The PDK used here is IHP SG13G2 with a modified .lib file: the timing, capacitance and power values were changed, while the .lef, .gds and wire RC files are unchanged. All results below are for the modified .lib, and differ from what the original PDK gives.

===== src/rtl/stopwatch_pkg.sv =====
// Shared types and field limits for the stopwatch lap core.
package stopwatch_pkg;

  // Encoding is fixed: LAP=0, STOP=1, RUN=2, CLEAR=3.
  typedef enum logic [1:0] {
    LAP   = 2'd0,
    STOP  = 2'd1,
    RUN   = 2'd2,
    CLEAR = 2'd3
  } state_e;

  localparam int unsigned MSEC_MAX = 99;
  localparam int unsigned SEC_MAX  = 59;
  localparam int unsigned MIN_MAX  = 59;

  // Time advances in both the live-display and the frozen-display modes.
  function automatic logic is_counting(state_e s);
    return (s == RUN) || (s == LAP);
  endfunction

endpackage


===== src/rtl/stopwatch_lap_core_if.sv =====
// Control pulses in, displayed time and status out.
interface stopwatch_lap_core_if;
  logic       i_runstop;
  logic       i_clear;
  logic       i_lap;
  logic [6:0] o_msec;
  logic [5:0] o_sec;
  logic [5:0] o_min;
  logic [4:0] o_hour;
  logic       o_running;
  logic       o_lap_active;
  logic       o_wrap;

  modport master (
    output i_runstop, i_clear, i_lap,
    input  o_msec, o_sec, o_min, o_hour, o_running, o_lap_active, o_wrap
  );

  modport slave (
    input  i_runstop, i_clear, i_lap,
    output o_msec, o_sec, o_min, o_hour, o_running, o_lap_active, o_wrap
  );
endinterface


===== src/rtl/stopwatch_lap_core_tick_gen.sv =====
// Prescaler: counts 0..TICK_DIV-1 while enabled and emits a one-cycle tick
// on the terminal count. Holds when disabled; clear forces it back to 0.
module tick_gen #(
  parameter int unsigned TICK_DIV = 1_000_000
) (
  input  logic clk,
  input  logic reset,
  input  logic enable,
  input  logic clear,
  output logic tick
);
  localparam int unsigned CW = $clog2(TICK_DIV);
  localparam logic [CW-1:0] TC = CW'(TICK_DIV - 1);

  logic [CW-1:0] cnt_q, cnt_d;

  // Next prescaler value and terminal-count tick.
  always_comb begin
    cnt_d = cnt_q;
    tick  = 1'b0;
    if (clear) begin
      cnt_d = '0;
    end else if (enable) begin
      if (cnt_q == TC) begin
        tick  = 1'b1;
        cnt_d = '0;
      end else begin
        cnt_d = cnt_q + CW'(1);
      end
    end
  end

  // Prescaler register.
  always_ff @(posedge clk) begin
    if (reset) cnt_q <= '0;
    else       cnt_q <= cnt_d;
  end
endmodule


===== src/rtl/stopwatch_lap_core.sv =====
// Stopwatch with lap freeze: run/stop/clear/lap FSM, cascaded time fields
// (hundredths, seconds, minutes, hours) and a lap capture register.
// Counter updates depend on the current state only, so a tick landing on the
// same edge as a stop pulse is still counted.
module stopwatch_lap_core
  import stopwatch_pkg::*;
#(
  parameter int unsigned TICK_DIV = 1_000_000,
  parameter int unsigned HOUR_MAX = 23
) (
  input  logic                 clk,
  input  logic                 reset,
  stopwatch_lap_core_if.slave  bus
);
  localparam logic [6:0] MSEC_TC = 7'(MSEC_MAX);
  localparam logic [5:0] SEC_TC  = 6'(SEC_MAX);
  localparam logic [5:0] MIN_TC  = 6'(MIN_MAX);
  localparam logic [4:0] HOUR_TC = 5'(HOUR_MAX);

  state_e     state_q, state_d;
  logic [6:0] msec_q, msec_d, lap_msec_q, lap_msec_d;
  logic [5:0] sec_q, sec_d, lap_sec_q, lap_sec_d;
  logic [5:0] min_q, min_d, lap_min_q, lap_min_d;
  logic [4:0] hour_q, hour_d, lap_hour_q, lap_hour_d;
  logic       wrap_q, wrap_d;
  logic       tick;

  tick_gen #(.TICK_DIV(TICK_DIV)) u_tick (
    .clk    (clk),
    .reset  (reset),
    .enable (is_counting(state_q)),
    .clear  (state_q == CLEAR),
    .tick   (tick)
  );

  // Next state; per-state priority is clear > runstop > lap.
  always_comb begin
    state_d = state_q;
    unique case (state_q)
      STOP:    if (bus.i_clear) state_d = CLEAR;
               else if (bus.i_runstop) state_d = RUN;
      RUN:     if (bus.i_runstop) state_d = STOP;
               else if (bus.i_lap) state_d = LAP;
      LAP:     if (bus.i_runstop) state_d = STOP;
               else if (bus.i_lap) state_d = RUN;
      CLEAR:   state_d = STOP;
      default: state_d = STOP;
    endcase
  end

  // Time cascade, wrap detect and lap capture.
  always_comb begin
    msec_d     = msec_q;
    sec_d      = sec_q;
    min_d      = min_q;
    hour_d     = hour_q;
    wrap_d     = 1'b0;
    lap_msec_d = lap_msec_q;
    lap_sec_d  = lap_sec_q;
    lap_min_d  = lap_min_q;
    lap_hour_d = lap_hour_q;
    if (state_q == CLEAR) begin
      msec_d = '0;
      sec_d  = '0;
      min_d  = '0;
      hour_d = '0;
    end else if (tick) begin
      msec_d = msec_q + 7'd1;
      if (msec_q == MSEC_TC) begin
        msec_d = '0;
        sec_d  = sec_q + 6'd1;
        if (sec_q == SEC_TC) begin
          sec_d = '0;
          min_d = min_q + 6'd1;
          if (min_q == MIN_TC) begin
            min_d  = '0;
            hour_d = hour_q + 5'd1;
            if (hour_q == HOUR_TC) begin
              hour_d = '0;
              wrap_d = 1'b1;
            end
          end
        end
      end
    end
    // Capture the pre-increment value on entry to LAP.
    if (state_q == RUN && state_d == LAP) begin
      lap_msec_d = msec_q;
      lap_sec_d  = sec_q;
      lap_min_d  = min_q;
      lap_hour_d = hour_q;
    end
  end

  // State, counter, lap and wrap registers.
  always_ff @(posedge clk) begin
    if (reset) begin
      state_q    <= STOP;
      msec_q     <= '0;
      sec_q      <= '0;
      min_q      <= '0;
      hour_q     <= '0;
      lap_msec_q <= '0;
      lap_sec_q  <= '0;
      lap_min_q  <= '0;
      lap_hour_q <= '0;
      wrap_q     <= 1'b0;
    end else begin
      state_q    <= state_d;
      msec_q     <= msec_d;
      sec_q      <= sec_d;
      min_q      <= min_d;
      hour_q     <= hour_d;
      lap_msec_q <= lap_msec_d;
      lap_sec_q  <= lap_sec_d;
      lap_min_q  <= lap_min_d;
      lap_hour_q <= lap_hour_d;
      wrap_q     <= wrap_d;
    end
  end

  assign bus.o_msec       = (state_q == LAP) ? lap_msec_q : msec_q;
  assign bus.o_sec        = (state_q == LAP) ? lap_sec_q  : sec_q;
  assign bus.o_min        = (state_q == LAP) ? lap_min_q  : min_q;
  assign bus.o_hour       = (state_q == LAP) ? lap_hour_q : hour_q;
  assign bus.o_running    = is_counting(state_q);
  assign bus.o_lap_active = (state_q == LAP);
  assign bus.o_wrap       = wrap_q;
endmodule


===== src/flat_wrapper.sv =====
// flat-port wrapper written by rule: the top's interface ports become plain ports
module stopwatch_lap_core_flat import stopwatch_pkg::*;
#(
  parameter int unsigned TICK_DIV = 1_000_000,
  parameter int unsigned HOUR_MAX = 23
)
  (clk, reset, bus_i_runstop, bus_i_clear, bus_i_lap, bus_o_msec, bus_o_sec, bus_o_min, bus_o_hour, bus_o_running, bus_o_lap_active, bus_o_wrap);
  stopwatch_lap_core_if bus_i ();
  input  logic clk;
  input  logic reset;
  input wire logic [$bits(bus_i.i_runstop)-1:0] bus_i_runstop;
  input wire logic [$bits(bus_i.i_clear)-1:0] bus_i_clear;
  input wire logic [$bits(bus_i.i_lap)-1:0] bus_i_lap;
  output wire logic [$bits(bus_i.o_msec)-1:0] bus_o_msec;
  output wire logic [$bits(bus_i.o_sec)-1:0] bus_o_sec;
  output wire logic [$bits(bus_i.o_min)-1:0] bus_o_min;
  output wire logic [$bits(bus_i.o_hour)-1:0] bus_o_hour;
  output wire logic [$bits(bus_i.o_running)-1:0] bus_o_running;
  output wire logic [$bits(bus_i.o_lap_active)-1:0] bus_o_lap_active;
  output wire logic [$bits(bus_i.o_wrap)-1:0] bus_o_wrap;
  assign bus_i.i_runstop = bus_i_runstop;
  assign bus_i.i_clear = bus_i_clear;
  assign bus_i.i_lap = bus_i_lap;
  assign bus_o_msec = bus_i.o_msec;
  assign bus_o_sec = bus_i.o_sec;
  assign bus_o_min = bus_i.o_min;
  assign bus_o_hour = bus_i.o_hour;
  assign bus_o_running = bus_i.o_running;
  assign bus_o_lap_active = bus_i.o_lap_active;
  assign bus_o_wrap = bus_i.o_wrap;
  stopwatch_lap_core #(.TICK_DIV(TICK_DIV), .HOUR_MAX(HOUR_MAX)) u_core (.clk(clk), .reset(reset), .bus(bus_i));
endmodule

===== config.mk =====
export PLATFORM = ihp-sg13g2
export DESIGN_NAME = stopwatch_lap_core_flat
export DESIGN_NICKNAME = d
export VERILOG_FILES = /design/src/rtl/stopwatch_pkg.sv /design/src/rtl/stopwatch_lap_core_if.sv /design/src/rtl/stopwatch_lap_core_tick_gen.sv /design/src/rtl/stopwatch_lap_core.sv /design/src/flat_wrapper.sv
export SDC_FILE = /design/constraint.sdc
export NUM_CORES = 1
export LEC_CHECK = 0
export BUFFER_PORTS_ARGS = -buffer_cell sg13g2_buf_4
export CAP_MARGIN = 30
export CORE_ASPECT_RATIO = 1.5
export CORE_MARGIN = 20
export CORE_UTILIZATION = 30
export CTS_CLUSTER_SIZE = 8
export DETAILED_ROUTE_END_ITERATION = 6
export HOLD_SLACK_MARGIN = 0.05
export LIB_FILES = /design/modified/sg13g2_stdcell_typ_1p20V_25C.lib
export PLACE_DENSITY = 0.43
export SLEW_MARGIN = 10
export SYNTH_ARGS = -nofsm -noshare
export SYNTH_HDL_FRONTEND = slang
export SYNTH_HIERARCHICAL = 1
export SYNTH_SLANG_ARGS = --single-unit

===== constraint.sdc =====
create_clock -name clk -period 3.1 [get_ports clk]
set_input_delay 0.775 -clock clk [delete_from_list [all_inputs] [get_ports clk]]
set_output_delay 0.775 -clock clk [all_outputs]
set_load 0.01 [all_outputs]

===== ihp-sg13g2_excerpts/config.mk =====
# Some lines of ihp-sg13g2/config.mk
# The design's config.mk overrides what is set with ?=.
export DONT_USE_CELLS += \
sg13g2_lgcp_1 \
sg13g2_sighold \
sg13g2_slgcp_1 \
sg13g2_dfrbp_2
export IO_PLACER_V ?= Metal2
export IO_PLACER_H ?= Metal3
export CORE_MARGIN ?= 17.5
export PLACE_DENSITY ?= 0.65
export MIN_ROUTING_LAYER    ?= Metal2
export MAX_ROUTING_LAYER    ?= Metal5

===== ihp-sg13g2_excerpts/tech.lef =====
# Some lines of ihp-sg13g2/lef/sg13g2_tech.lef
LAYER Metal1
  TYPE ROUTING ;
  DIRECTION HORIZONTAL ;
  PITCH 0.42 ;
  WIDTH 0.16 ;
END Metal1
LAYER Metal2
  TYPE ROUTING ;
  DIRECTION VERTICAL ;
  PITCH 0.48 ;
  WIDTH 0.20 ;
END Metal2
LAYER Metal3
  TYPE ROUTING ;
  DIRECTION HORIZONTAL ;
  PITCH 0.42 ;
  WIDTH 0.20 ;
END Metal3
LAYER Metal4
  TYPE ROUTING ;
  DIRECTION VERTICAL ;
  PITCH 0.48 ;
  WIDTH 0.20 ;
END Metal4
LAYER Metal5
  TYPE ROUTING ;
  DIRECTION HORIZONTAL ;
  PITCH 0.42 ;
  WIDTH 0.20 ;
END Metal5
# Some lines of ihp-sg13g2/lef/sg13g2_stdcell.lef
SITE CoreSite
  CLASS CORE ;
  SIZE 0.48 BY 3.78 ;
END CoreSite

===== ihp-sg13g2_excerpts/setRC.tcl =====
# Some lines of ihp-sg13g2/setRC.tcl
# kohm/um and pF/um, for estimates until the routed wires are extracted.
set_layer_rc -layer Metal2 -resistance 2.53519E-03 -capacitance 1.69121E-04
set_layer_rc -layer Metal3 -resistance 1.54329E-03 -capacitance 1.82832E-04
set_layer_rc -layer Metal4 -resistance 6.31424E-04 -capacitance 1.66454E-04
set_layer_rc -layer Metal5 -resistance 6.84051E-04 -capacitance 8.57431E-05
set_wire_rc -signal -resistance 2.07259E-03 -capacitance 1.73072E-04
set_wire_rc -clock -resistance 2.48603E-03 -capacitance 1.44812E-04

===== ihp-sg13g2_excerpts/modified/cells.lib =====
/* Modified .lib (not the original IHP SG13G2 values) */
/* An excerpt, not the whole library; the values are the modified ones that the flow read. Cells:
   for some kinds of gate, the type with the most instances after synthesis (run 1). Some cells of
   the worst setup path after synthesis (run 1) are included. Delay tables are given for some arcs
   of that path, cut to the rows and columns near its slews and loads. Where several tables fit an
   arc's edges, the slowest sets its delay; tables that set no delay on this path are left out. The
   other tables are samples, cut to their first index points. Everything else is left out. */
/* /design/modified/sg13g2_stdcell_typ_1p20V_25C.lib (modified) */
library (sg13g2_stdcell_typ_1p20V_25C) {
  delay_model : table_lookup;
  capacitive_load_unit (1,pf);
  leakage_power_unit : "1pW";
  time_unit : "1ns";
  voltage_unit : "1V";
  input_threshold_pct_fall : 50;
  input_threshold_pct_rise : 50;
  nom_voltage : 1.2;
  output_threshold_pct_fall : 50;
  output_threshold_pct_rise : 50;
  slew_lower_threshold_pct_fall : 20;
  slew_lower_threshold_pct_rise : 20;
  slew_upper_threshold_pct_fall : 80;
  slew_upper_threshold_pct_rise : 80;
  power_lut_template (POWER_7x7ds1) {
    variable_1 : input_transition_time;
    variable_2 : total_output_net_capacitance;
  }
  lu_table_template (TIMING_DELAY_7x7ds1) {
    variable_1 : input_net_transition;
    variable_2 : total_output_net_capacitance;
  }
  power_lut_template (passive_POWER_7x1ds1) {
    variable_1 : input_transition_time;
  }
  cell (sg13g2_a21oi_1) {
    area : 9.072;
    cell_leakage_power : 69.831;
    pin (Y) {
      direction : "output";
      function : "!((A1*A2)+B1)";
      max_capacitance : 0.3;
      timing () {
        related_pin : "A1";
        timing_sense : negative_unate;
        timing_type : combinational;
        cell_rise (TIMING_DELAY_7x7ds1) {
          index_1 ("0.0186, 0.0966");
          index_2 ("0.001, 0.0234");
          values ( \
            "0.0647361, 0.24661", \
            "0.100254, 0.291404" \
          );
        }
      }
    }
    pin (A1) {
      direction : "input";
      capacitance : 0.00316462;
    }
    pin (A2) {
      direction : "input";
      capacitance : 0.00320196;
    }
    pin (B1) {
      direction : "input";
      capacitance : 0.0030222;
    }
  }
  cell (sg13g2_and2_1) {
    area : 9.072;
    cell_leakage_power : 130.73;
    pin (X) {
      direction : "output";
      function : "(A*B)";
      max_capacitance : 0.3;
      timing () {
        related_pin : "A";
        timing_sense : positive_unate;
        timing_type : combinational;
        cell_rise (TIMING_DELAY_7x7ds1) {
          index_1 ("0.0186, 0.0966, 0.174");
          index_2 ("0.001, 0.0234");
          values ( \
            "0.0861867, 0.175607", \
            "0.128033, 0.218719", \
            "0.155494, 0.247254" \
          );
        }
      }
    }
    pin (A) {
      direction : "input";
      capacitance : 0.00259341;
    }
    pin (B) {
      direction : "input";
      capacitance : 0.00258684;
    }
  }
  cell (sg13g2_buf_1) {
    area : 7.2576;
    cell_leakage_power : 55.1585;
    pin (X) {
      direction : "output";
      function : "A";
      max_capacitance : 0.3;
      timing () {
        related_pin : "A";
        timing_sense : positive_unate;
        timing_type : combinational;
        cell_fall (TIMING_DELAY_7x7ds1) {
          index_1 ("0.0186, 0.0966");
          index_2 ("0.0234, 0.039");
          values ( \
            "0.100339, 0.13278", \
            "0.132186, 0.164689" \
          );
        }
      }
    }
    pin (A) {
      direction : "input";
      capacitance : 0.00178808;
    }
  }
  cell (sg13g2_dfrbpq_1) {
    area : 48.9888;
    cell_leakage_power : 326.73;
    pin (Q) {
      direction : "output";
      function : "IQ";
      max_capacitance : 0.3;
      timing () {
        related_pin : "CLK";
        timing_sense : non_unate;
        timing_type : rising_edge;
        cell_fall (TIMING_DELAY_7x7ds1) {
          index_1 ("0.0186, 0.0966");
          index_2 ("0.001, 0.0234, 0.039");
          values ( \
            "0.245313, 0.332498, 0.387532", \
            "0.305111, 0.392496, 0.447749" \
          );
        }
      }
    }
    pin (CLK) {
      direction : "input";
      capacitance : 0.0025758;
      internal_power () {
        rise_power (passive_POWER_7x1ds1) {
          index_1 ("0.0186, 0.0966");
          values ( \
            "0.00695948, 0.00671611" \
          );
        }
      }
    }
    pin (D) {
      direction : "input";
      capacitance : 0.00132025;
    }
    pin (RESET_B) {
      direction : "input";
      capacitance : 0.00473059;
    }
    ff (IQ,IQN) {
      clear : "RESET_B'";
      clocked_on : "CLK";
      next_state : "D";
    }
  }
  cell (sg13g2_inv_1) {
    area : 5.4432;
    cell_leakage_power : 41.5821;
    pin (Y) {
      direction : "output";
      function : "!(A)";
      max_capacitance : 0.3;
      timing () {
        related_pin : "A";
        timing_sense : negative_unate;
        timing_type : combinational;
        cell_rise (TIMING_DELAY_7x7ds1) {
          index_1 ("0.0186, 0.0966, 0.174");
          index_2 ("0.001, 0.0234, 0.039, 0.0648");
          values ( \
            "0.031464, 0.129892, 0.19605, 0.305258", \
            "0.0609451, 0.19489, 0.263683, 0.373245", \
            "0.0756727, 0.246376, 0.323193, 0.437508" \
          );
        }
      }
    }
    pin (A) {
      direction : "input";
      capacitance : 0.0026954;
    }
  }
  cell (sg13g2_mux2_1) {
    area : 18.144;
    cell_leakage_power : 128.096;
    pin (X) {
      direction : "output";
      function : "(!S*A0)+(S*A1)";
      max_capacitance : 0.3;
      timing () {
        related_pin : "S";
        timing_sense : negative_unate;
        timing_type : combinational;
        when : "(A0 * !A1)";
        cell_fall (TIMING_DELAY_7x7ds1) {
          index_1 ("0.0966, 0.174");
          index_2 ("0.001, 0.0234");
          values ( \
            "0.21843, 0.302256", \
            "0.245448, 0.329124" \
          );
        }
      }
      internal_power () {
        related_pin : "S";
        rise_power (POWER_7x7ds1) {
          index_1 ("0.0186, 0.0966");
          index_2 ("0.001, 0.0234");
          values ( \
            "0.00508299, 0.00529613", \
            "0.00503184, 0.00523417" \
          );
        }
      }
    }
    pin (A0) {
      direction : "input";
      capacitance : 0.00211322;
    }
    pin (A1) {
      direction : "input";
      capacitance : 0.0021923;
    }
    pin (S) {
      direction : "input";
      capacitance : 0.00383824;
    }
  }
  cell (sg13g2_nand2_1) {
    area : 7.2576;
    cell_leakage_power : 69.0588;
    pin (Y) {
      direction : "output";
      function : "!(A*B)";
      max_capacitance : 0.3;
      internal_power () {
        related_pin : "B";
        rise_power (POWER_7x7ds1) {
          index_1 ("0.0186, 0.0966");
          index_2 ("0.001, 0.0234");
          values ( \
            "0.000997438, 0.00107288", \
            "0.000919433, 0.00100327" \
          );
        }
      }
    }
    pin (A) {
      direction : "input";
      capacitance : 0.00308795;
    }
    pin (B) {
      direction : "input";
      capacitance : 0.00318659;
    }
  }
  cell (sg13g2_nand4_1) {
    area : 10.8864;
    pin (Y) {
      direction : "output";
      function : "!(A*B*C*D)";
      max_capacitance : 0.3;
      timing () {
        related_pin : "A";
        timing_sense : negative_unate;
        timing_type : combinational;
        cell_fall (TIMING_DELAY_7x7ds1) {
          index_1 ("0.0186, 0.0966, 0.174, 0.3294");
          index_2 ("0.001, 0.0234");
          values ( \
            "0.0691421, 0.285814", \
            "0.100773, 0.326096", \
            "0.123061, 0.366321", \
            "0.154959, 0.439017" \
          );
        }
      }
    }
    pin (A) {
      direction : "input";
      capacitance : 0.003072;
    }
    pin (B) {
      direction : "input";
      capacitance : 0.00322106;
    }
    pin (C) {
      direction : "input";
      capacitance : 0.0032411;
    }
    pin (D) {
      direction : "input";
      capacitance : 0.00320929;
    }
  }
  cell (sg13g2_nor2_1) {
    area : 7.2576;
    cell_leakage_power : 39.8033;
    pin (Y) {
      direction : "output";
      function : "!(A+B)";
      max_capacitance : 0.3;
    }
    pin (A) {
      direction : "input";
      capacitance : 0.00288865;
    }
    pin (B) {
      direction : "input";
      capacitance : 0.00277311;
    }
  }
  cell (sg13g2_nor4_2) {
    area : 21.7728;
    pin (Y) {
      direction : "output";
      function : "!(A+B+C+D)";
      max_capacitance : 0.6;
      timing () {
        related_pin : "A";
        timing_sense : negative_unate;
        timing_type : combinational;
        cell_rise (TIMING_DELAY_7x7ds1) {
          index_1 ("0.0186, 0.0966");
          index_2 ("0.001, 0.0468");
          values ( \
            "0.110092, 0.382253", \
            "0.135293, 0.407999" \
          );
        }
      }
    }
    pin (A) {
      direction : "input";
      capacitance : 0.00547094;
    }
    pin (B) {
      direction : "input";
      capacitance : 0.0054313;
    }
    pin (C) {
      direction : "input";
      capacitance : 0.00538846;
    }
    pin (D) {
      direction : "input";
      capacitance : 0.00525727;
    }
  }
  cell (sg13g2_o21ai_1) {
    area : 9.072;
    cell_leakage_power : 69.652;
    pin (Y) {
      direction : "output";
      function : "!((A1+A2)*B1)";
      max_capacitance : 0.3;
      timing () {
        related_pin : "A1";
        timing_sense : negative_unate;
        timing_type : combinational;
        cell_rise (TIMING_DELAY_7x7ds1) {
          index_1 ("0.0186, 0.0966, 0.174");
          index_2 ("0.001, 0.0234");
          values ( \
            "0.0868939, 0.290715", \
            "0.123953, 0.332842", \
            "0.148049, 0.368895" \
          );
        }
      }
    }
    pin (A1) {
      direction : "input";
      capacitance : 0.00374242;
    }
    pin (A2) {
      direction : "input";
      capacitance : 0.00370807;
    }
    pin (B1) {
      direction : "input";
      capacitance : 0.00356269;
    }
  }
  cell (sg13g2_or4_1) {
    area : 14.5152;
    cell_leakage_power : 60.8134;
    pin (X) {
      direction : "output";
      function : "(A+B+C+D)";
      max_capacitance : 0.3;
      timing () {
        related_pin : "D";
        timing_sense : positive_unate;
        timing_type : combinational;
        cell_fall (TIMING_DELAY_7x7ds1) {
          index_1 ("0.0966, 0.174, 0.3294");
          index_2 ("0.001, 0.0234");
          values ( \
            "0.243201, 0.370332", \
            "0.2782, 0.405914", \
            "0.334, 0.464008" \
          );
        }
      }
    }
    pin (A) {
      direction : "input";
      capacitance : 0.00238082;
    }
    pin (B) {
      direction : "input";
      capacitance : 0.00229738;
    }
    pin (C) {
      direction : "input";
      capacitance : 0.00226724;
    }
    pin (D) {
      direction : "input";
      capacitance : 0.00219171;
    }
  }
  cell (sg13g2_tiehi) {
    area : 7.2576;
    cell_leakage_power : 36.001;
    pin (L_HI) {
      direction : "output";
      function : "1";
    }
  }
  cell (sg13g2_xor2_1) {
    area : 14.5152;
    cell_leakage_power : 164.487;
    pin (X) {
      direction : "output";
      function : "(A^B)";
      max_capacitance : 0.3;
      timing () {
        related_pin : "A";
        timing_sense : non_unate;
        timing_type : combinational;
        cell_rise (TIMING_DELAY_7x7ds1) {
          index_1 ("0.0186, 0.0966");
          index_2 ("0.001, 0.0234, 0.039");
          values ( \
            "0.0869148, 0.282187, 0.415929", \
            "0.129263, 0.331175, 0.465352" \
          );
        }
      }
    }
    pin (A) {
      direction : "input";
      capacitance : 0.00666451;
    }
    pin (B) {
      direction : "input";
      capacitance : 0.00595731;
    }
  }
}

(results with the modified .lib)
## Use of the excerpt's cells after synthesis (run 1)

Instances and area:

| cell | number | area (um^2) |
|---|---|---|
| dfrbpq_1 | 71 | 3478.2 |
| nand2_1 | 67 | 486.3 |
| nor2_1 | 39 | 283.0 |
| a21oi_1 | 33 | 299.4 |
| mux2_1 | 25 | 453.6 |
| buf_1 | 22 | 159.7 |
| o21ai_1 | 19 | 172.4 |
| nand4_1 | 18 | 196.0 |
| xor2_1 | 15 | 217.7 |
| and2_1 | 15 | 136.1 |
| inv_1 | 14 | 76.2 |
| nor4_2 | 4 | 87.1 |
| or4_1 | 2 | 29.0 |
| tiehi | 2 | 14.5 |
| other types (25) | 90 | 1155.7 |
| all cells | 436 | 7244.9 |

## Worst setup path after synthesis (run 1), arc by arc

Ideal clock, no wire load.

| start of the path | value |
|---|---|
| kind | register to register |
| launch clock arrival | 0.0000 ns |

Arcs:

| cell | pins | transitions | input slew (ns) | load capacitance (pF) | arc delay (ns) | output arrival (ns) |
|---|---|---|---|---|---|---|
| dfrbpq_1 | CLK->Q | rise->fall | 0.0000 | 0.0018 | 0.2340 | 0.2340 |
| buf_1 | A->X | fall->fall | 0.0265 | 0.0268 | 0.1107 | 0.3447 |
| inv_1 | A->Y | fall->rise | 0.0837 | 0.0352 | 0.2356 | 0.5803 |
| nand4_1 | A->Y | rise->fall | 0.2338 | 0.0221 | 0.3792 | 0.9595 |
| nor3_2 | C->Y | fall->rise | 0.3522 | 0.0090 | 0.1521 | 1.1116 |
| nand4_1 | A->Y | rise->fall | 0.1367 | 0.0086 | 0.1920 | 1.3036 |
| nor2_1 | B->Y | fall->rise | 0.1744 | 0.0152 | 0.1738 | 1.4774 |
| nand3_1 | C->Y | rise->fall | 0.1589 | 0.0124 | 0.2080 | 1.6854 |
| or4_1 | D->X | fall->fall | 0.1697 | 0.0028 | 0.2865 | 1.9719 |
| buf_4 | A->X | fall->fall | 0.0629 | 0.0290 | 0.0960 | 2.0680 |
| buf_16 | A->X | fall->fall | 0.0354 | 0.0352 | 0.0718 | 2.1397 |
| nor4_2 | A->Y | fall->rise | 0.0215 | 0.0039 | 0.1281 | 2.2678 |
| mux2_1 | S->X | rise->fall | 0.1087 | 0.0013 | 0.2239 | 2.4917 |

| at the end point | value |
|---|---|
| arrival | 2.4917 ns |
| data required time | 2.9017 ns |
| setup slack | 0.4100 ns |

(results with the modified .lib)
==> results of run 1 <==
## cell usage after synthesis, drive strengths merged, types with 3 or more instances
cell type   n  area (µm²)
mux2       26         474
a21oi      33         299
nor2       39         283
nor3       17         169
xnor2      11         160
dfrbpq     71        3480
xor2       15         218
nand4      18         196
and2       16         147
o21ai      19         172
nor2b       3        30.8
nand3      20         181
buf        36         464
nor4       11         163
nand2      68         497
inv        14        76.2
and4        5        72.6
## worst max-delay path, cell delays in order (launching register included)
cell and delay, ns:
dfrbpq_1 0.36, nand4_1 0.22, nor3_2 0.14, nand4_1 0.22, nor2_1 0.22, nand3_1 0.25, or4_1 0.48, buf_1 0.20
nor4_1 0.19, o21ai_1 0.12
## power groups by stage
stage	Combinational (W)	Clock (W)	Sequential, W
floorplan	0.0000350	0	0.000791
global placement	0.0000499	0	0.000791
detailed placement	0.0000497	0	0.000792
CTS	0.0000499	0.000961	0.000785
global route	0.0000579	0.000997	0.000785
finish	0.0000498	0.000935	0.000786
## routing by layer
metal | up-vias | global-route usage (%) | share of wire [%]
Metal1 | 1709 | - | -
Metal2 | 1380 | 14.6 | 58
Metal3 | 66 | 7.11 | 39
Metal4 | 0 | 0 | 3.6
Metal5 | - | 0 | 0
## area by class of cell
cell class                 count  area, µm²  area share (%)
inverter                      14       76.2           0.870
clock inverter                 9       49.0           0.559
clock buffer                  17        749            8.55
tie                           71        515            5.88
timing repair buffer          63        682            7.79
sequential                    71       3480            39.7
multi-input combinational    313       3210            36.7
## worst max-delay path by stage
stage	start	to	slack (ns)	cells past startpoint
2_1_floorplan	u_core/state_q[0]	u_core/hour_q[2]	0.41	12
3_3_place_gp	u_core/u_tick/cnt_q[0]	u_core/min_q[4]	0.54	9
3_5_place_dp	u_core/u_tick/cnt_q[0]	u_core/min_q[4]	0.48	9
4_1_cts	u_core/u_tick/cnt_q[0]	u_core/min_q[4]	0.46	9
5_1_grt	u_core/u_tick/cnt_q[0]	u_core/sec_q[2]	0.23	9
6_report	u_core/u_tick/cnt_q[0]	u_core/min_q[4]	0.49	9
## stage by stage
stage / area, µm² / power [W] / utilization [%]
floorplan: 7750 / 0.000826 / -
global placement: 7960 / 0.000841 / 33.9
detailed placement: 7960 / 0.000841 / 33.9
CTS: 8760 / 0.00180 / 37.3
global route: 8760 / 0.00184 / 37.3
finish: 8760 / 0.00177 / 37.3
## cells in the final DEF, fill, tap and decap left out, types with 4 or more instances in the layout
cell,n
dfrbpq_1,71
nor4_2,4
nor4_1,7
nand3_1,20
and2_1,15
tiehi,71
a21oi_1,33
nand2_1,67
buf_1,32
nor3_1,15
nand4_1,18
mux2_1,25
buf_16,16
inv_1,23
o21ai_1,19
xnor2_1,11
and4_1,5
buf_4,31
xor2_1,15
nor2_1,39
## flip-flops by register name (all words and copies together) (netlist names)
signal	flops
u_core/bus.o_wrap	1
u_core/lap_msec_q	7
u_core/u_tick/cnt_q	20
u_core/lap_hour_q	5
u_core/lap_min_q	6
u_core/min_q	6
u_core/state_q	2
u_core/msec_q	7
u_core/hour_q	5
u_core/sec_q	6
u_core/lap_sec_q	6
## cells by family (layout without fill, tap and decap cells)
group,after synthesis,count (layout)
multiplexers,26,26
XOR/XNOR,26,26
flip-flops,71,71
AO/OA/AOI/OAI,54,54
buffers and inverters,50,103
other,2,71
AND/OR/NAND/NOR,207,207
==> impl_metrics.csv, run 1 <==
group,metric,value,unit
finish,nets,556,
yosys,muxShareOfSynthArea,6.54,%
sta,tns,0,ns
clock_tree,holdBufCountCts,0,
place,post-place-ws,0.478,ns
finish,fillers,1512,
clock_tree,cts_tree,"done",
grt,grt_start_max_net_pins,17,
sta,whs,0.460,ns
setup_path,r2r_start,"u_core/u_tick/cnt_q[0]",
sta,max_slew.worst_pin.slew,0.369,ns
yosys,syn_area,7240,µm²
sta,rsz0062_at_grt,"false",
floorplanning,dieHeight,230,µm
yosys,ys.flop_type,"dfrbpq_1",
min_path,min_from,"u_core/lap_hour_q[0]",
clock_tree,cts_inserted_buffers,17,
drt,dr_wl_metal4,503,µm
clock_tree,clock_latency,0.24,ns
grt,grt_pass1_vias,3151,
yosys,yosys_warnings,5,
floorplanning,dieArea,38400,µm²
floorplanning,rows,49,
min_path,hold_path_end,"u_core/lap_hour_q[0]",
drt,drt-initial-drc-count,110,
run,cap_viol_max_count,0,
clock_tree,cts_buffer_depth,2,
setup_path,rr_worst_depth,9,
power_and_ir_drop,p_per_area,202,nW/µm²
floorplanning,start_util,30.9,%
drt,dr.pass1.iters,4,
finish,stdcell_count,558,
place,portBuffers,31,
power_and_ir_drop,seqPwrFrac,44.4,%
yosys,syn_area_per_cell,16.6,µm²
clock_tree,cts-root-buf,"buf_8",
drt,dr_wl_metal3,5.36,mm
clock_tree,postCtsResizedCells,0,
power_and_ir_drop,pwr-share-comb,2.8,%
drt,finalWirelength,13.9,mm
setup_path,rrSetupSlack,0.49,ns
grt,antenna_found_initial,0,
setup_path,end_kind,"register",
floorplanning,die_w,167,µm
drt,wl_per_cell,24.9,µm
outcome,violations,"fanout limit",
power_and_ir_drop,p_int,0.00143,W
sta,fin_crit_sh,84.1,%
power_and_ir_drop,p_leak,591,nW
sta,finalWorstSetupSlack,0.493,ns
drt,ant_nets,0,
outcome,status,"complete, but fails checks",
floorplanning,ios,32,
place,place_inst,532,
yosys,synth-xor-area-share,5.21,%
yosys,synth_seq_area_share,48.0,%
place,hpwl,10.8,mm
drt,viasPerCell,5.65,
sta,drv_slew,0,
sta,slew_headroom,85.3,%
grt,grt_pass1_wl,21.8,mm
floorplanning,tap_cells,0,
power_and_ir_drop,ir_drop,5.43,mV
place,gp_congestion,0.485,
sta,hold_viol,0,
sta,setup_viol,0,
yosys,ys_ff_latch,71,
drt,drt-metal2-wl,8.05,mm
clock_tree,cts_setup_buffers,0,
min_path,hold_path.class,"reg2reg",
drt,vias,3155,
power_and_ir_drop,swShare,19.2,%
clock_tree,clk_pin_slew_worst_paths,0.02,ns
min_path,worstHoldPathCells,2,
sta,drv_fanout,1,
finish,diodes,0,
setup_path,cp.arrival,2.65,ns
finish,area_growth,20.9,%
yosys,synth-simple-area-share,25.7,%
yosys,yosysUniqueCellTypes,39,
setup_path,path_class,"reg2reg",
setup_path,crit_fanout,8,
grt,overflow,0,
clock_tree,clkSinkCount,71,
clock_tree,cts_max_level,4,
setup_path,setup.worst_path.start_class,"register",
setup_path,critPathRequiredTime,3.14,ns
power_and_ir_drop,p_sw,0.000339,W
sta,fin_skew,0.00324,ns
drt,drcViolationCount,0,
finish,drive_above_1_share,10.9,%
grt,track_usage,5.18,%
sta,max_freq,384,MHz
setup_path,worstReg2RegEnd,"u_core/min_q[4]",
sta,fin_crit,2.61,ns
power_and_ir_drop,p_clk_share,52.8,%
yosys,synth_comb_area_leader,"simple AND/OR/NAND/NOR gates",
yosys,syn_inst,436,
floorplanning,coreArea,23500,µm²
yosys,synth_compound_area_share,6.84,%
(Power assumes the default switching activity.)
==> run 2: changes to the inputs <==
- ABC_AREA: default -> 1
- clock period: 3.1 -> 2.72 ns (I/O delays scaled with it)
(results with the modified .lib)
==> impl_metrics.csv, run 2 <==
group,metric,value,unit
outcome,status,"complete, but fails checks",
floorplanning,tap_cells,0,
finish,final_cell_mix,"nor2_1, nor3_1, dfrbpq_1, tiehi, inv_1",
run,cap_viol_max_count,0,
power_and_ir_drop,ir_drop,2.76,mV
drt,viasPerCell,5.25,
yosys,synth.most_common_cell,"nor2_1",
sta,tns,0,ns
floorplanning,ios,32,
drt,dr.pass1.iters,4,
sta,drv_slew,0,
sta,whs,0.431,ns
setup_path,end_kind,"register",
drt,ant_nets,0,
drt,drcViolationCount,0,
yosys,ys_ff_latch,71,
finish,largest_register_ffs,20,
clock_tree,cts-root-buf,"buf_8",
place,place_inst,583,
finish,ff_latch_area,3480,µm²
setup_path,critPathRequiredTime,2.77,ns
yosys,syn_inst,476,
clock_tree,cts_setup_buffers,0,
drt,finalWirelength,13.4,mm
sta,hold_viol,0,
setup_path,path_cells,"inv_1 > inv_1 > nor3_1 > nand4_1 > nor3_1 > nand2_1 > nor2_1 > inv_2 > nor2_1 > nand2_1 > nor2_2 > nand2_2 > buf_1 > nor3_2 > nor2_1 > nor2b_1",
grt,overflow,0,
floorplanning,die_w,163,µm
finish,drive_above_1_share,12.0,%
setup_path,path_class,"reg2reg",
yosys,ys.flop_type,"dfrbpq_1",
power_and_ir_drop,p_per_area,234,nW/µm²
place,gp_congestion,0.492,
floorplanning,dieHeight,224,µm
sta,slew_headroom,83.2,%
floorplanning,dieArea,36600,µm²
yosys,synth_largest_area_cell,"dfrbpq_1",
finish,stdcell_count,609,
grt,antenna_found_initial,0,
yosys,syn_area,6810,µm²
drt,vias,3196,
yosys,synth_area_leaders,"dfrbpq_1, nor2_1, nor3_1",
clock_tree,cts_buffer_depth,2,
finish,fillers,1454,
sta,drv_fanout,1,
setup_path,cp.arrival,2.33,ns
sta,fin_crit,2.28,ns
min_path,hold_path.class,"reg2reg",
setup_path,slowest_stage,"dfrbpq_1",
place,post-place-ws,0.427,ns
yosys,syn_area_per_cell,14.3,µm²
place,portBuffers,31,
sta,fin_crit_sh,84.0,%
grt,track_usage,5.27,%
floorplanning,start_util,30.7,%
setup_path,crit_top_cell,"nor2_1",
clock_tree,cts_max_level,4,
yosys,synth_seq_area_share,51.1,%
sta,setup_viol,0,
setup_path,setup.worst_path.start_class,"register",
power_and_ir_drop,p_leak,541,nW
setup_path,max_stage_delay,0.29,ns
finish,top_regs,"u_core/u_tick/cnt_q x20, u_core/lap_msec_q x7, u_core/msec_q x7",
grt,grt_pass1_wl,21.6,mm
clock_tree,cts_inserted_buffers,17,
yosys,synthTopCellsByCount,"nor2_1, nor3_1, dfrbpq_1",
clock_tree,clock_latency,0.24,ns
floorplanning,coreArea,22200,µm²
floorplanning,rows,48,
grt,grt_start_max_net_pins,17,
clock_tree,cts_tree,"done",
clock_tree,postCtsResizedCells,0,
drt,wl_per_cell,22.0,µm
place,hpwl,10.6,mm
yosys,yosysUniqueCellTypes,25,
finish,nets,607,
yosys,yosys_warnings,5,
setup_path,crit_fanout,8,
grt,grt_pass1_vias,3245,
yosys,synth_top_area_share,51.1,%
finish,area_growth,26.3,%
sta,finalWorstSetupSlack,0.436,ns
clock_tree,clkSinkCount,71,
power_and_ir_drop,power.total,0.00201,W
clock_tree,clk_pin_slew_worst_paths,0.02,ns
finish,multi_input_area,2910,µm²
outcome,violations,"fanout limit",
drt,drt-initial-drc-count,116,
finish,diodes,0,
finish,regMostFlops,"u_core/u_tick/cnt_q",
sta,max_slew.worst_pin.slew,0.420,ns
sta,fin_skew,0.00317,ns
sta,rsz0062_at_grt,"false",
clock_tree,holdBufCountCts,0,
finish,mostFrequentLayoutCell,"nor2_1",
sta,max_freq,438,MHz
-- run 2: worst paths after layout --
kind / from / endpoint / slack, ns / cells after the start
max: u_core/state_q[0] / u_core/hour_q[4] / 0.44 / 16
min: u_core/u_tick/cnt_q[12] / u_core/u_tick/cnt_q[12] / 0.43 / 2
max reg2reg: u_core/state_q[0] / u_core/hour_q[4] / 0.44 / 16
min reg2reg: u_core/u_tick/cnt_q[12] / u_core/u_tick/cnt_q[12] / 0.43 / 2
-- run 2: layout make-up --
type / instances / area share, %
sequential: 71 / 40.5
multi-input combinational: 341 / 33.9
clock buffer: 17 / 8.72
timing repair buffer: 52 / 7.03
tie: 71 / 6.00
inverter: 48 / 3.31
clock inverter: 9 / 0.570
-- run 2: stage by stage --
step	cell area, µm²	utilization [%]
2_1_floorplan	7310	-
3_3_place_gp	7800	35.1
3_5_place_dp	7800	35.1
4_1_cts	8590	38.7
5_1_grt	8590	38.7
6_report	8590	38.7
-- run 2: cell families after synthesis --
family          synth area share (%)
flops                           51.1
simple gates                    37.6
mux                             1.60
xor+xnor                       0.640
buf+inv                         5.89
other cells                    0.213
compound gates                  2.96
-- run 2: per-layer routing --
layer	up-vias	wire, µm	global-route usage (%)
Metal1	1791	-	-
Metal5	-	0	0
Metal4	0	78	0
Metal3	25	5350	7.66
Metal2	1380	7950	14.1
-- run 2: critical path: cells and delay by family (launching register included) --
family	cells	cell delay, ns
simple gates	12	1.32
buf+inv	4	0.49
flops	1	0.29
-- run 2: where the power goes --
part           switching, W  total (W)  internal (W)
logic             0.0000435  0.0000560     0.0000124
registers        0.00000244   0.000898      0.000896
clock network      0.000332    0.00106      0.000723
==> run 3: changes to the inputs <==
- clock period: 2.72 -> 2.32 ns (I/O delays scaled with it)
(results with the modified .lib)
==> impl_metrics.csv, run 3 (synthesized netlist as in run 2, its figures left out) <==
group,metric,value,unit
min_path,worstHoldPathCells,2,
grt,busiest_layer,"Metal2",
clock_tree,clkSinkCount,71,
grt,overflow,0,
finish,drive_above_1_share,12.5,%
run,cap_viol_max_count,0,
finish,top_regs,"u_core/u_tick/cnt_q x20, u_core/lap_msec_q x7, u_core/msec_q x7",
setup_path,cp.arrival,2.11,ns
drt,finalWirelength,13.4,mm
grt,track_usage,5.32,%
place,gp_congestion,0.490,
floorplanning,die_w,163,µm
sta,max_freq,481,MHz
drt,ant_nets,0,
drt,drt-initial-drc-count,97,
clock_tree,clock_latency,0.24,ns
setup_path,critPathRequiredTime,2.35,ns
grt,grtUsagemetal3,7.40,%
setup_path,setup.worst_path.start_class,"register",
drt,wl_per_cell,21.7,µm
sta,fin_crit_sh,89.6,%
clock_tree,clk_pin_slew_worst_paths,0.02,ns
setup_path,crit_family,"simple AND/OR/NAND/NOR gates",
grt,grt_start_max_net_pins,17,
grt,grt_pass1_wl,21.9,mm
grt,grtUsagemetal4,0,%
setup_path,slowest_stage,"dfrbpq_1",
outcome,status,"complete, but fails checks",
setup_path,end_kind,"register",
drt,vias,3222,
min_path,hold_path.class,"reg2reg",
sta,setup_viol,0,
sta,rsz0062_at_grt,"false",
finish,diodes,0,
finish,regMostFlops,"u_core/u_tick/cnt_q",
setup_path,crit_fanout,6,
setup_path,cp.depth,16,
finish,final_cell_mix,"nor2_1, nor3_1, dfrbpq_1, tiehi, inv_1",
sta,max_slew.worst_pin.slew,0.265,ns
grt,use_metal2,14.7,%
setup_path,cp_num_buf_inv,5,
power_and_ir_drop,p_leak,537,nW
place,portBuffers,31,
sta,hold_viol,0,
setup_path,max_stage_delay,0.29,ns
setup_path,path_class,"reg2reg",
floorplanning,rows,48,
sta,drv_slew,0,
grt,antenna_found_initial,0,
floorplanning,dieArea,36600,µm²
clock_tree,cts_tree,"done",
place,hpwl,10.7,mm
finish,largest_register_ffs,20,
sta,slew_headroom,89.4,%
drt,dr.pass1.iters,4,
finish,area_growth,27.4,%
drt,drcViolationCount,0,
floorplanning,ios,32,
finish,mostFrequentLayoutCell,"nor2_1",
clock_tree,cts_max_level,4,
clock_tree,cts-root-buf,"buf_8",
clock_tree,cts_inserted_buffers,17,
power_and_ir_drop,ir_drop,14.3,mV
setup_path,path_cells,"inv_1 > inv_1 > nor3_1 > nand4_1 > nor3_1 > nand2_1 > nor2_2 > inv_2 > nor2_1 > nand2_1 > nor2_2 > buf_1 > inv_2 > nor2_1 > nor2_1 > nor3_1",
sta,fin_skew,0.00674,ns
grt,grt_pass1_vias,3391,
sta,drv_fanout,1,
floorplanning,coreArea,22200,µm²
floorplanning,dieHeight,224,µm
sta,fin_crit,2.08,ns
sta,tns,0,ns
floorplanning,start_util,30.7,%
power_and_ir_drop,p_per_area,271,nW/µm²
power_and_ir_drop,power.total,0.00235,W
finish,fillers,1471,
outcome,violations,"fanout limit",
setup_path,rr_worst_depth,16,
floorplanning,tap_cells,0,
clock_tree,cts_buffer_depth,2,
drt,viasPerCell,5.22,
finish,nets,615,
-- run 3: cell types whose count changed in the layout (fill, tap and decap cells not counted), sizes merged --
cell,delta
buf,+8
-- run 3: path summary, 6_finish.rpt --
kind	startpoint	end	slack, ns
hold / removal	u_core/u_tick/cnt_q[12]	u_core/u_tick/cnt_q[12]	0.43
setup reg to reg	u_core/state_q[0]	u_core/sec_q[2]	0.24
setup / recovery	u_core/state_q[0]	u_core/sec_q[2]	0.24
hold reg to reg	u_core/u_tick/cnt_q[12]	u_core/u_tick/cnt_q[12]	0.43
-- run 3: final cells by class --
type,instances,area [µm²],share of cell area (%)
Inverter,48,285,3.29
Tie cell,71,515,5.94
Multi-Input combinational cell,341,2930,33.8
Timing Repair Buffer,60,662,7.64
Sequential cell,71,3480,40.1
Clock buffer,17,749,8.64
Clock inverter,9,49.0,0.565
-- run 3: report_power, final --
part / internal (W) / switching [W]
clock: 0.000848 / 0.000382
combinational: 0.0000151 / 0.0000515
sequential: 0.00105 / 0.00000302
-- run 3: metrics by stage --
| stage | cell area [µm²] | instances | util (%) | hold WS, ns | setup WS (ns) |
|---|---|---|---|---|---|
| after floorplan | 7310 | 545 | - | 0.401 | 0.316 |
| after global placement | 7830 | 588 | 35.3 | 0.416 | 0.196 |
| after detailed placement | 7830 | 588 | 35.3 | 0.416 | 0.171 |
| after CTS | 8630 | 614 | 38.9 | 0.427 | 0.154 |
| after global routing | 8670 | 617 | 39.0 | 0.462 | 0.00262 |
| final | 8670 | 617 | 39.0 | 0.429 | 0.241 |
-- run 3: worst min-delay path, delay by kind of cell (launching register included) --
kind | cells | cell delay (ns)
and+or+nand+nor | 2 | 0.10
DFF | 1 | 0.27
-- run 3: repair_timing --
action | 4_1_cts | 5_1_grt
hold buffers | 0 | 0
gates resized for setup | 0 | 4
setup endpoints to repair | 0 | 17
setup buffers | 0 | 3
-- run 3: per-layer routing --
metal / part of all wire [%] / up-vias / routed length, µm
Metal2: 60 / 1391 / 7980
Metal3: 39 / 31 / 5230
Metal1: - / 1800 / -
Metal4: 1.3 / 0 / 180
Metal5: 0 / - / 0
